--- src/rtl/sd_cic_decimator.sv ---
// sd_cic_decimator: CIC decimator for the 3-bit sigma-delta bitstream.
// Maps each 3-bit word to x = 2*popcount - 3, integrates ORDER times at the
// input rate, decimates by DECIM, differentiates ORDER times at the output
// rate and presents full-precision words on a valid/ready interface.
// Ports:
//   clk, rst_n        clock, asynchronous active-low reset
//   en                input register, integrators and decimation counter advance
//   bs_in[2:0]        modulator bitstream (1 => +1, 0 => -1)
//   clr_ovr           synchronous clear of the sticky overrun flag
//   out_data[OUT_W-1:0] signed decimated sample
//   out_valid/out_ready handshake for out_data
//   ovr               sticky flag: a finished sample was dropped
module sd_cic_decimator #(
  parameter int unsigned ORDER      = 3,
  parameter int unsigned DECIM      = 64,
  parameter int unsigned LOG2_DECIM = 6,
  parameter int unsigned OUT_W      = 3 + ORDER * LOG2_DECIM
) (
  input  logic             clk,
  input  logic             rst_n,
  input  logic             en,
  input  logic [2:0]       bs_in,
  input  logic             clr_ovr,
  output logic [OUT_W-1:0] out_data,
  output logic             out_valid,
  input  logic             out_ready,
  output logic             ovr
);

  localparam int unsigned WARM_N = ORDER + 1;
  localparam int unsigned WARM_W = $clog2(WARM_N + 1);

  logic [1:0]            w_pop;
  logic [OUT_W-1:0]      w_x;
  logic                  w_strobe;
  logic [OUT_W-1:0]      w_comb_out;
  logic [OUT_W-1:0]      w_dly_nxt [ORDER];
  logic                  w_ovr_set;

  logic [OUT_W-1:0]      r_x;
  logic [OUT_W-1:0]      r_int [ORDER];
  logic [LOG2_DECIM-1:0] r_dec_cnt;
  logic [OUT_W-1:0]      r_dly [ORDER];
  logic [OUT_W-1:0]      r_y;
  logic                  r_y_vld;
  logic [WARM_W-1:0]     r_warm_cnt;
  logic [OUT_W-1:0]      r_out_data;
  logic                  r_out_valid;
  logic                  r_ovr;

  // 2*popcount - 3 computed modulo 2^OUT_W is already the sign-extended value
  assign w_pop = 2'(bs_in[0]) + 2'(bs_in[1]) + 2'(bs_in[2]);
  assign w_x   = OUT_W'({w_pop, 1'b0}) - OUT_W'(3);

  assign w_strobe = en && (r_dec_cnt == LOG2_DECIM'(DECIM - 1));

  // Input register, integrator chain and decimation counter (all wrap freely)
  always_ff @(posedge clk or negedge rst_n) begin
    if (!rst_n) begin
      r_x       <= '0;
      r_dec_cnt <= '0;
      for (int unsigned k = 0; k < ORDER; k++) r_int[k] <= '0;
    end else if (en) begin
      r_x       <= w_x;
      r_dec_cnt <= r_dec_cnt + LOG2_DECIM'(1);
      r_int[0]  <= r_int[0] + r_x;
      for (int unsigned k = 1; k < ORDER; k++) r_int[k] <= r_int[k] + r_int[k-1];
    end
  end

  // Comb chain: each stage subtracts its own input from the previous strobe
  always_comb begin
    logic [OUT_W-1:0] v_acc;
    v_acc = r_int[ORDER-1];
    for (int unsigned k = 0; k < ORDER; k++) begin
      w_dly_nxt[k] = v_acc;
      v_acc        = v_acc - r_dly[k];
    end
    w_comb_out = v_acc;
  end

  // Comb delays, result register and warm-up gate
  always_ff @(posedge clk or negedge rst_n) begin
    if (!rst_n) begin
      r_y        <= '0;
      r_y_vld    <= 1'b0;
      r_warm_cnt <= '0;
      for (int unsigned k = 0; k < ORDER; k++) r_dly[k] <= '0;
    end else begin
      r_y_vld <= w_strobe && (r_warm_cnt == WARM_W'(WARM_N));
      if (w_strobe) begin
        r_y <= w_comb_out;
        for (int unsigned k = 0; k < ORDER; k++) r_dly[k] <= w_dly_nxt[k];
        if (r_warm_cnt != WARM_W'(WARM_N)) r_warm_cnt <= r_warm_cnt + WARM_W'(1);
      end
    end
  end

  assign w_ovr_set = r_y_vld && r_out_valid && !out_ready;

  // Output holding register; a new word replaces one being accepted this cycle
  always_ff @(posedge clk or negedge rst_n) begin
    if (!rst_n) begin
      r_out_data  <= '0;
      r_out_valid <= 1'b0;
      r_ovr       <= 1'b0;
    end else begin
      if (r_y_vld) begin
        if (!r_out_valid || out_ready) begin
          r_out_data  <= r_y;
          r_out_valid <= 1'b1;
        end
      end else if (r_out_valid && out_ready) begin
        r_out_valid <= 1'b0;
      end
      if (w_ovr_set) r_ovr <= 1'b1;
      else if (clr_ovr) r_ovr <= 1'b0;
    end
  end

  assign out_data  = r_out_data;
  assign out_valid = r_out_valid;
  assign ovr       = r_ovr;

endmodule

--- config.mk ---
export PLATFORM = asap7
export DESIGN_NAME = sd_cic_decimator
export DESIGN_NICKNAME = d
export VERILOG_FILES = /design/src/rtl/sd_cic_decimator.sv
export SDC_FILE = /design/constraint.sdc
export NUM_CORES = 1
export LEC_CHECK = 0
export BUFFER_PORTS_ARGS = -buffer_cell BUFx4_ASAP7_75t_R
export CAP_MARGIN = 15
export CORE_ASPECT_RATIO = 1.5
export CORE_MARGIN = 1.5
export CORE_UTILIZATION = 40
export CORNER = TC
export DETAILED_ROUTE_END_ITERATION = 10
export GPL_TIMING_DRIVEN = 1
export PLACE_DENSITY = 0.59
export SYNTH_ARGS = -nofsm -noshare
export SYNTH_HDL_FRONTEND = slang
export SYNTH_SLANG_ARGS = --single-unit
export TNS_END_PERCENT = 1
--- constraint.sdc ---
# times in ps, capacitances in fF
create_clock -name clk -period 1170 [get_ports clk]
set_input_delay 175.5 -clock clk [delete_from_list [all_inputs] [get_ports clk]]
set_output_delay 175.5 -clock clk [all_outputs]
set_load 3 [all_outputs]
==> results.rst, run 1 <==
.. list-table::
   :header-rows: 1

   * - Metric
     - Value
   * - Post-synthesis sequential element count
     - 183
   * - Kind of critical path
     - reg2reg
   * - Clock slew at reported path FFs
     - 14 ps
   * - Largest cells by area after synthesis
     - DFFASRHQNx1, XNOR2x2, OA21x2
   * - Length in cells of the worst reg-to-reg path
     - 19
   * - Die height
     - 31.2 um
   * - Final critical delay including setup and external delays
     - 720 ps
   * - Total clock buffers created by CTS
     - 17
   * - Proportion of layout cells with a drive suffix above 1
     - 39.2%
   * - Unrepaired setup endpoints after global routing
     - no
   * - CTS H-tree depth
     - 4
   * - M3 routed WL
     - 1910 um
   * - Clock Latency Late Sink
     - 81 ps
   * - Most prevalent standard cell on the critical path
     - FAx1
   * - Filler instances
     - 2690
   * - Cell types with the highest counts after synthesis
     - DFFASRHQNx1, XNOR2x2, INVx1
   * - Element type at the critical path end
     - flip-flop
   * - DR vias/cell
     - 6.93
   * - WL final
     - 3350 um
   * - M4 wire len
     - 110 um
   * - Vias
     - 13100
   * - Num Clock Sinks
     - 183
   * - Count of distinct cell types in the synthesized netlist
     - 52
   * - Final max-slew violation count
     - 0
   * - Via count of the first global-routing pass
     - 12400
   * - Top achievable clock speed
     - 1390 MHz
   * - Run status
     - completed
   * - Floorplan die area
     - 682 um^2
   * - Final clock period utilization by the worst path
     - 61.6%
   * - Post-synth top area cell
     - DFFASRHQNx1
   * - Post-CTS setup buffers
     - 0
   * - Cell with the biggest individual delay on the critical path
     - DFFASRHQNx1
   * - M2 layer wirelength in the final routing
     - 1280 um
   * - CTS tree
     - built
   * - Port-buffer cells
     - 30
   * - Gr ovfl total
     - 0
   * - I/O pin count
     - 31
   * - Antenna diode instance count
     - 0
   * - Number of nets still failing antenna checks after routing
     - 0
   * - Max_slew headroom
     - 26.7%
   * - Count of unresolved DRC violations after routing
     - 0
   * - First-pass iteration count of the detailed router
     - 4
   * - Clock tree root buffer cell
     - BUFx8
   * - Least-Margin Pin Slew
     - 235 ps
   * - DR WL/cell
     - 1.77 um
   * - Number of instances resized during post-cts repair
     - 0
   * - Classification of the worst-slack hold path
     - reg2reg
   * - Layout overhead on the synthesized area
     - 8.34%
   * - Cell count after synthesis
     - 1523
   * - Final setup violating endpoints
     - 0
   * - Routability cong.
     - 0.531
   * - Worst Path Required
     - 1227 ps
   * - Synthesized area
     - 213 um^2
   * - Largest stage delay on the critical path
     - 79 ps
   * - Worst hold path cell count
     - 1
   * - Fin. Hold Viols
     - 0
   * - CP Data Arrival Time
     - 778 ps
   * - Placed wire-length estimate
     - 2430 um
   * - Most common cell in the synthesized netlist
     - DFFASRHQNx1
   * - Number of buffers on the longest clock path
     - 2
   * - Final-stage net count
     - 1696
   * - Hold bufs inserted after CTS
     - 0
   * - Cell-by-cell listing of the critical path
     - AND2x2 > FAx1 > INVx1 > FAx1 > INVx1 > FAx1 > INVx1 > FAx1 > MAJx2 > MAJx2 > MAJx2 > OA211x2 > OA211x2 > OR3x1 > OA211x2 > AO31x2 > AO21x1 > AND5x1 > AOI211x1
   * - Yosys warning total
     - 1
   * - Floorplan core area
     - 528 um^2
   * - Post-synth top area share
     - 32.6%
   * - Setup TNS
     - 0 ps
   * - CP Launch Type
     - flip-flop
   * - Worst-case clock skew
     - 7.42 ps
   * - Number of design-rule violations left by the first detailed-router iteration
     - 214
   * - Share of synthesized area occupied by flip-flops and latches
     - 32.6%
   * - Reported max-cap violation count
     - 0
   * - Average cell area after synthesis
     - 0.140 um^2
   * - Global-route usage over all layers
     - 6.07%
   * - FP Rows
     - 104
   * - Largest fanout on the critical path
     - 6
   * - Die X
     - 21.8 um
   * - Share of flip-flops with an asynchronous set or reset
     - 100%
   * - Maximum number of pins on one net before global-route repair
     - 82
   * - Global-route wire length before repair
     - 5620 um
   * - Most used flip-flop cell after synthesis
     - DFFASRHQNx1
   * - Initial standard-cell utilization of the core
     - 40.3%
[state kept, by name, indices dropped and copies added, names as in the netlist]
name,flops
r_int,63
r_y,21
r_dec_cnt,6
ovr,1
r_y_vld,1
out_valid,1
r_warm_cnt,3
r_dly,63
out_data,21
r_x,3
[cell usage in the layout, fill, tap and decap left out, types with 8 or more instances in the layout]
cell type	n
OA211x2	34
DFFASRHQNx1	183
OR2x2	37
AO21x1	104
NAND3x1	12
NAND2x1	110
BUFx16f	16
TIEHIx1	183
AND2x2	118
XNOR2x2	145
XOR2x2	48
AND4x1	27
AND3x1	33
OA21x2	120
OR3x1	33
BUFx4	29
NOR2x1	45
MAJx2	49
OAI21x1	30
AO221x1	13
OR4x1	27
AOI211x1	8
FAx1	13
INVx1	126
AOI21x1	23
AO22x1	15
AOI221x1	8
[final timing paths]
check	slack, ps	from	endpoint
min	55	ovr$_DFFE_PN0P_	ovr$_DFFE_PN0P_
max reg2reg	450	r_int[0]$_DFFE_PN0P_	r_y[19]$_DFFE_PN0P_
max	450	r_int[0]$_DFFE_PN0P_	r_y[19]$_DFFE_PN0P_
min in group asynchronous	105	rst_n	out_data[16]$_DFFE_PN0P_
min reg2reg	55	ovr$_DFFE_PN0P_	ovr$_DFFE_PN0P_
max in group asynchronous	890	rst_n	r_int[43]$_DFFE_PN0P_
[critical path: cells and delay by family (launching register included)]
kind / cells / cell delay [ps]
fa+ha+maj: 7 / 279
buf+inv: 3 / 65
compound gates: 6 / 173
simple gates: 3 / 98
flops: 1 / 79
[layer usage]
layer,vias to the layer above,global-route usage [%],part of all wire (%)
M7,-,0,0
M6,0,0,0
M5,0,1.47,1.5
M4,29,0.941,3.3
M3,291,14.2,57
M2,7558,12.4,38
M1,5258,-,-
[stage by stage]
step	hold slack, ps	util, %	area, um^2	worst slack, ps	std cells
2_1_floorplan	54.8	-	221	490	1705
3_3_place_gp	55.9	42.3	223	452	1864
3_5_place_dp	56.5	42.3	223	446	1864
4_1_cts	56.1	43.6	230	444	1896
5_1_grt	58.4	43.6	230	417	1896
6_report	55.3	43.6	230	450	1896
[logic make-up after synthesis]
group,synth area share (%)
fa+ha+maj,4.27
xor+xnor,15.1
simple gates,20.6
flops,32.6
compound gates,21.1
buf+inv,6.18
other cells,0.0206
[final cells by class]
cell class	instances	area [um^2]	share of cell area (%)
Clock buffer	21	5.99	2.60
Inverter	131	5.90	2.56
Multi-Input combinational cell	1122	130	56.5
Tie cell	183	8.00	3.48
Timing Repair Buffer	37	3.86	1.68
Sequential cell	183	69.4	30.1
Tap cell	208	6.07	2.63
Clock inverter	11	1.08	0.469
Power of run 1 is not shown: default switching activity piles up to over one toggle a cycle in this logic, so the estimate is an artifact.
==> run 2: changes to the inputs <==
--- a/config.mk
+++ b/config.mk
@@ -13,7 +13,7 @@
 export CORNER = TC
 export DETAILED_ROUTE_END_ITERATION = 10
 export GPL_TIMING_DRIVEN = 1
-export PLACE_DENSITY = 0.59
+export PLACE_DENSITY = 0.61
 export SYNTH_ARGS = -nofsm -noshare
 export SYNTH_HDL_FRONTEND = slang
 export SYNTH_SLANG_ARGS = --single-unit
==> constraint.sdc (replaced) <==
# times in ps, capacitances in fF
create_clock -name clk -period 650 [get_ports clk]
set_input_delay 97.5 -clock clk [delete_from_list [all_inputs] [get_ports clk]]
set_output_delay 97.5 -clock clk [all_outputs]
set_load 3 [all_outputs]
==> run 2 against run 1 <==
The run now ends with negative setup slack unresolved; sequential share of layout area is 1.5 points lower; cell area is 5.3% higher; register-to-register slack worse by 480 ps; die area stayed put; worst setup slack worse by 480 ps; critical path depth is 1 higher; final cell count is 6.0% higher; first-iteration DRC count is 17% higher; count of clock-buffer cells in the layout is 4 lower; non-clock buffer count is 114 higher; clock skew is 0.85 ps higher; critical endpoint unchanged; highest routed layer unchanged.
==> results.rst, run 2 (synthesis gave the netlist of run 1 again) <==
.. list-table::
   :header-rows: 1

   * - Metric
     - Value
   * - Kind of critical path
     - reg2reg (unchanged)
   * - Maximum number of pins on one net before global-route repair
     - 104 (was 82)
   * - Critical Path End
     - r_y[19]$_DFFE_PN0P_ (unchanged)
   * - Worst Slack Setup Final
     - -29.5 ps (was 450 ps)
   * - Antenna diode instance count
     - 0 (unchanged)
   * - Run status
     - finished, violations left (was completed)
   * - Routability cong.
     - 0.528 (was 0.531)
   * - Vias
     - 13400 (was 13100)
   * - Fin. Hold Viols
     - 0 (unchanged)
   * - CP Data Arrival Time
     - 738 ps (was 778 ps)
   * - Layout overhead on the synthesized area
     - 14.0% (was 8.34%)
   * - Final clock period utilization by the worst path
     - 105% (was 61.6%)
   * - Most frequent cells in the layout
     - DFFASRHQNx1, TIEHIx1, XNOR2x2, INVx1, OA21x2 (unchanged)
   * - Cell-by-cell listing of the critical path
     - INVx1 > AND2x2 > FAx1 > INVx1 > FAx1 > INVx1 > FAx1 > INVx1 > FAx1 > MAJx2 > MAJx2 > MAJx2 > OA211x2 > OA211x2 > OR3x1 > OA211x2 > AO31x2 > AO21x2 > AND5x1 > AOI211x1 (was AND2x2 > FAx1 > INVx1 > FAx1 > INVx1 > FAx1 > INVx1 > FAx1 > MAJx2 > MAJx2 > MAJx2 > OA211x2 > OA211x2 > OR3x1 > OA211x2 > AO31x2 > AO21x1 > AND5x1 > AOI211x1)
   * - Final setup violating endpoints
     - 10 (was 0)
   * - Floorplan core area
     - 528 um^2 (unchanged)
   * - Floorplan die area
     - 682 um^2 (unchanged)
   * - Element type at the critical path end
     - flip-flop (unchanged)
   * - Initial standard-cell utilization of the core
     - 40.3% (unchanged)
   * - DR WL/cell
     - 1.72 um (was 1.77 um)
   * - Buffers and inverters on the worst path
     - 4 (was 3)
   * - Least-Margin Pin Slew
     - 267 ps (was 235 ps)
   * - Total clock buffers created by CTS
     - 17 (unchanged)
   * - Count of unresolved DRC violations after routing
     - 0 (unchanged)
   * - Max_slew headroom
     - 16.6% (was 26.7%)
   * - Placed wire-length estimate
     - 2580 um (was 2430 um)
   * - Gr ovfl total
     - 0 (unchanged)
   * - Largest fanout on the critical path
     - 3 (was 6)
   * - End of the worst register-to-register path
     - r_y[19]$_DFFE_PN0P_ (unchanged)
   * - Final max-slew violation count
     - 0 (unchanged)
   * - Global-route usage over all layers
     - 6.29% (was 6.07%)
   * - Top achievable clock speed
     - 1470 MHz (was 1390 MHz)
   * - FP Rows
     - 104 (unchanged)
   * - Clock slew at reported path FFs
     - 15 ps (was 14 ps)
   * - Proportion of layout cells with a drive suffix above 1
     - 43.1% (was 39.2%)
   * - Largest stage delay on the critical path
     - 60 ps (was 79 ps)
   * - Port-buffer cells
     - 30 (unchanged)
   * - Via count of the first global-routing pass
     - 13000 (was 12400)
   * - Worst Path Required
     - 708 ps (was 1227 ps)
   * - Worst reg-to-reg setup slack
     - -29 ps (was 450 ps)
   * - DR vias/cell
     - 6.69 (was 6.93)
   * - Violated checks
     - negative setup slack
   * - Cell family contributing the most delay on the critical path
     - adder cells (unchanged)
   * - Clock Latency Late Sink
     - 82 ps (was 81 ps)
   * - Fin util
     - 45.9% (was 43.6%)
   * - Length in cells of the worst reg-to-reg path
     - 20 (was 19)
   * - Reported max-cap violation count
     - 0 (unchanged)
   * - Num Clock Sinks
     - 183 (unchanged)
   * - Clock tree root buffer cell
     - BUFx8 (unchanged)
   * - Cell area after placement
     - 233 um^2 (was 223 um^2)
   * - Number of buffers on the longest clock path
     - 2 (unchanged)
   * - Unrepaired setup endpoints after global routing
     - yes (was no)
   * - First-pass iteration count of the detailed router
     - 3 (was 4)
   * - Cell with the biggest individual delay on the critical path
     - DFFASRHQNx1 (unchanged)
   * - Classification of the worst-slack hold path
     - in2async (was reg2reg)
   * - Number of nets still failing antenna checks after routing
     - 0 (unchanged)
   * - Die height
     - 31.2 um (unchanged)
   * - Levels on crit path
     - 20 (was 19)
   * - Hold bufs inserted after CTS
     - 0 (unchanged)
   * - Worst setup path startpoint
     - r_dly[42]$_DFFE_PN0P_ (was r_int[0]$_DFFE_PN0P_)
   * - WL final
     - 3470 um (was 3350 um)
   * - I/O pin count
     - 31 (unchanged)
   * - Biggest registers after layout
     - r_dly: 63 flops, r_int: 63 flops (unchanged)
   * - CP Launch Type
     - flip-flop (unchanged)
   * - Number of design-rule violations left by the first detailed-router iteration
     - 251 (was 214)
   * - Global-route wire length before repair
     - 5860 um (was 5620 um)
   * - Startpoint of the lowest-slack register-to-register path
     - r_dly[42]$_DFFE_PN0P_ (was r_int[0]$_DFFE_PN0P_)
   * - Worst-case clock skew
     - 8.27 ps (was 7.42 ps)
   * - Final-stage net count
     - 1810 (was 1696)
   * - CTS tree
     - built (unchanged)
   * - CTS H-tree depth
     - 4 (unchanged)
   * - Die X
     - 21.8 um (unchanged)
   * - Final critical delay including setup and external delays
     - 679 ps (was 720 ps)
   * - Final design instance area without fill
     - 242 um^2 (was 230 um^2)
## run 2: changes by cell type in the layout (fill, tap and decap cells not counted), sizes merged
cell and delta:
CKINVDC +8, BUF +110, INV -4
## run 2: routing by layer
layer / routed length [um] / GRT usage (%)
M2: 1270 / 12.6
M3: 2040 / 15.3
M4: 111 / 0.947
M5: 36 / 1.11
M6: 0 / 0
M7: 0 / 0
## run 2: worst min-delay path by stage
| stage | slack (ps) | start | depth (start not counted) | to |
|---|---|---|---|---|
| after floorplan | 55 | ovr$_DFFE_PN0P_ | 1 | ovr$_DFFE_PN0P_ |
| after global placement | 56 | ovr$_DFFE_PN0P_ | 1 | ovr$_DFFE_PN0P_ |
| after detailed placement | 57 | ovr$_DFFE_PN0P_ | 1 | ovr$_DFFE_PN0P_ |
| after CTS | 26 | clr_ovr | 2 | ovr$_DFFE_PN0P_ |
| after global routing | 25 | clr_ovr | 2 | ovr$_DFFE_PN0P_ |
| final | 23 | rst_n | 1 | out_data[16]$_DFFE_PN0P_ |
## run 2: cell type report
cell class | count | area, um^2
Timing Repair Buffer | 151 | 14.2
Sequential cell | 183 | 69.4
Multi-Input combinational cell | 1122 | 130
Tap cell | 208 | 6.07
Inverter | 131 | 5.92
Clock inverter | 15 | 3.43
Clock buffer | 17 | 5.31
Tie cell | 183 | 8.00
Fill cell | 2641 | 285
## run 2: per-stage QoR
step	hold slack [ps]	instances	worst slack (ps)	setup TNS, ps
after floorplan	54.8	1705	-20.2	-52.0
after global placement	56.3	1974	-39.6	-185
after detailed placement	57.1	1974	-42.9	-211
after CTS	26.1	2010	-37.7	-235
after global routing	24.7	2010	-57.9	-439
final	23.0	2010	-29.5	-185
## run 2: timing repair
action,CTS,global route
pin swaps,11,23
endpoints found under the hold margin,0,0
setup buffers,4,1
resized for setup,2,2
endpoints found under the setup margin,10,11
Power of run 2 is left out for the same reason.
==> run 3: changes to the inputs <==
--- a/config.mk
+++ b/config.mk
@@ -14,6 +14,7 @@
 export DETAILED_ROUTE_END_ITERATION = 10
 export GPL_TIMING_DRIVEN = 1
 export PLACE_DENSITY = 0.61
+export SETUP_SLACK_MARGIN = 15.0
 export SYNTH_ARGS = -nofsm -noshare
 export SYNTH_HDL_FRONTEND = slang
 export SYNTH_SLANG_ARGS = --single-unit
==> run 3 against run 2 <==
The run still ends with negative setup slack unresolved; cell area is essentially flat; count of clock-buffer cells in the layout is the same; via count is essentially flat; register-to-register slack is essentially flat; global-route usage is the same; die area is the same; worst hold slack gained 0.19 ps; final cell count is the same; routed wire length shrank 0.26%.
==> results.rst, run 3 (synthesis gave the netlist of run 1 again) <==
.. list-table::
   :header-rows: 1

   * - Metric
     - Value
   * - Length in cells of the worst reg-to-reg path
     - 20 (unchanged)
   * - Register area
     - 69.4 um^2 (unchanged)
   * - Global-route wire length before repair
     - 5860 um (unchanged)
   * - CTS H-tree depth
     - 4 (unchanged)
   * - Num Clock Sinks
     - 183 (unchanged)
   * - Final max-slew violation count
     - 0 (unchanged)
   * - Violated checks
     - negative setup slack (unchanged)
   * - Routability cong.
     - 0.528 (unchanged)
   * - Fin. Hold Viols
     - 0 (unchanged)
   * - Total area of multi-input combinational cells
     - 130 um^2 (about the same)
   * - Element type at the critical path end
     - flip-flop (unchanged)
   * - DR vias/cell
     - 6.70 (was 6.69)
   * - Hold bufs inserted after CTS
     - 0 (unchanged)
   * - Gr ovfl total
     - 0 (unchanged)
   * - CP Launch Type
     - flip-flop (unchanged)
   * - Classification of the worst-slack hold path
     - in2async (unchanged)
   * - Cell area after placement
     - 233 um^2 (unchanged)
   * - Most frequent cells in the layout
     - DFFASRHQNx1, TIEHIx1, XNOR2x2, INVx1, OA21x2 (unchanged)
   * - Placed wire-length estimate
     - 2580 um (unchanged)
   * - Run status
     - finished, violations left (unchanged)
   * - Worst-case clock skew
     - 8.62 ps (was 8.27 ps)
   * - Die height
     - 31.2 um (unchanged)
   * - DR WL/cell
     - 1.72 um (about the same)
   * - Total clock buffers created by CTS
     - 17 (unchanged)
   * - Post-Place Worst Slack
     - -42.9 ps (unchanged)
   * - Number of nets still failing antenna checks after routing
     - 0 (unchanged)
   * - Final critical delay including setup and external delays
     - 679 ps (about the same)
   * - Unrepaired setup endpoints after global routing
     - yes (unchanged)
   * - Kind of critical path
     - reg2reg (unchanged)
   * - Number of buffers on the longest clock path
     - 2 (unchanged)
   * - Least-Margin Pin Slew
     - 267 ps (about the same)
   * - Filler instances
     - 2640 (was 2641)
   * - Number of design-rule violations left by the first detailed-router iteration
     - 233 (was 251)
   * - Clock Latency Late Sink
     - 82 ps (about the same)
   * - Clock slew at reported path FFs
     - 15 ps (about the same)
   * - Vias
     - 13500 (was 13400)
   * - Count of unresolved DRC violations after routing
     - 0 (unchanged)
   * - Maximum number of pins on one net before global-route repair
     - 104 (unchanged)
   * - Worst Path Required
     - 708 ps (about the same)
   * - Max_slew headroom
     - 16.7% (was 16.6%)
   * - Biggest registers after layout
     - r_dly: 63 flops, r_int: 63 flops (unchanged)
   * - I/O pin count
     - 31 (unchanged)
   * - Worst Slack Setup Final
     - -28.7 ps (was -29.5 ps)
   * - Floorplan die area
     - 682 um^2 (unchanged)
   * - Reported max-cap violation count
     - 0 (unchanged)
   * - M4 wire len
     - 114 um (was 111 um)
   * - Via count of the first global-routing pass
     - 13000 (about the same)
   * - WL final
     - 3460 um (was 3470 um)
   * - CP Data Arrival Time
     - 737 ps (was 738 ps)
   * - CTS tree
     - built (unchanged)
   * - FP Rows
     - 104 (unchanged)
   * - Die X
     - 21.8 um (unchanged)
   * - Global-route usage over all layers
     - 6.29% (unchanged)
   * - Floorplan core area
     - 528 um^2 (unchanged)
   * - Final design instance area without fill
     - 243 um^2 (was 242 um^2)
   * - Final clock period utilization by the worst path
     - 104% (was 105%)
   * - Final-stage net count
     - 1810 (unchanged)
   * - Final setup violating endpoints
     - 10 (unchanged)
   * - Initial standard-cell utilization of the core
     - 40.3% (unchanged)
   * - Proportion of layout cells with a drive suffix above 1
     - 43.3% (was 43.1%)
   * - M3 routed WL
     - 2040 um (about the same)
   * - First-pass iteration count of the detailed router
     - 4 (was 3)
   * - M2 layer wirelength in the final routing
     - 1260 um (was 1270 um)
   * - Clock tree root buffer cell
     - BUFx8 (unchanged)
   * - Top achievable clock speed
     - 1470 MHz (about the same)
   * - Largest fanout on the critical path
     - 3 (unchanged)
   * - Port-buffer cells
     - 30 (unchanged)
   * - Layout overhead on the synthesized area
     - 14.1% (was 14.0%)
   * - Antenna diode instance count
     - 0 (unchanged)
run 3: critical path, stage by stage, from the launching register on:
cell and delay, ps:
DFFASRHQNx1 60, INVx1 16, AND2x2 24, FAx1 49, INVx1 20, FAx1 30, INVx1 21, FAx1 56
INVx1 21, FAx1 31, MAJx2 37, MAJx2 30, MAJx2 31, OA211x2 35, OA211x2 33, OR3x1 33
OA211x2 36, AO31x2 23, AO21x2 28, AND5x1 25, AOI211x1 14
run 3: layer usage:
layer,share of wire (%),track usage [%],vias to the layer above
M5,1.0,1.11,0
M3,59,15.3,282
M6,0,0,0
M7,0,0,-
M4,3.3,0.947,27
M2,37,12.6,7665
M1,-,-,5484
run 3: path summary, 6_finish.rpt:
check                                            from                  endpoint  slack (ps)
worst max-delay path            r_dly[42]$_DFFE_PN0P_       r_y[19]$_DFFE_PN0P_         -29
worst min-delay path                            rst_n  out_data[16]$_DFFE_PN0P_          23
worst max register to register  r_dly[42]$_DFFE_PN0P_       r_y[19]$_DFFE_PN0P_         -29
worst min register to register        ovr$_DFFE_PN0P_           ovr$_DFFE_PN0P_          56
max in group asynchronous                       rst_n     r_int[24]$_DFFE_PN0P_         483
min in group clk                              clr_ovr           ovr$_DFFE_PN0P_          29
run 3: timing repair:
| action | in CTS | in global routing |
|---|---|---|
| resized for setup | 2 | 6 |
| setup buffers | 4 | 1 |
| setup endpoints to repair | 12 | 16 |
| pin swaps | 12 | 35 |
run 3: stage by stage:
step | instances | hold WS, ps | util [%] | setup TNS, ps
after global placement | 1974 | 56.3 | 44.2 | -185
after global routing | 2010 | 24.7 | 46.0 | -414
after floorplan | 1705 | 54.8 | - | -52.0
after CTS | 2010 | 26.1 | 45.9 | -230
final | 2010 | 23.2 | 46.0 | -161
after detailed placement | 1974 | 57.1 | 44.2 | -211
run 3: cell type report:
| cell class | instances | share of cell area (%) |
|---|---|---|
| sequential | 183 | 28.6 |
| inverter | 131 | 2.44 |
| timing repair buffer | 151 | 5.85 |
| clock inverter | 15 | 1.41 |
| multi-input combinational | 1122 | 53.7 |
| tap | 208 | 2.50 |
| clock buffer | 17 | 2.19 |
| tie | 183 | 3.30 |
Power of run 3 is left out for the same reason.
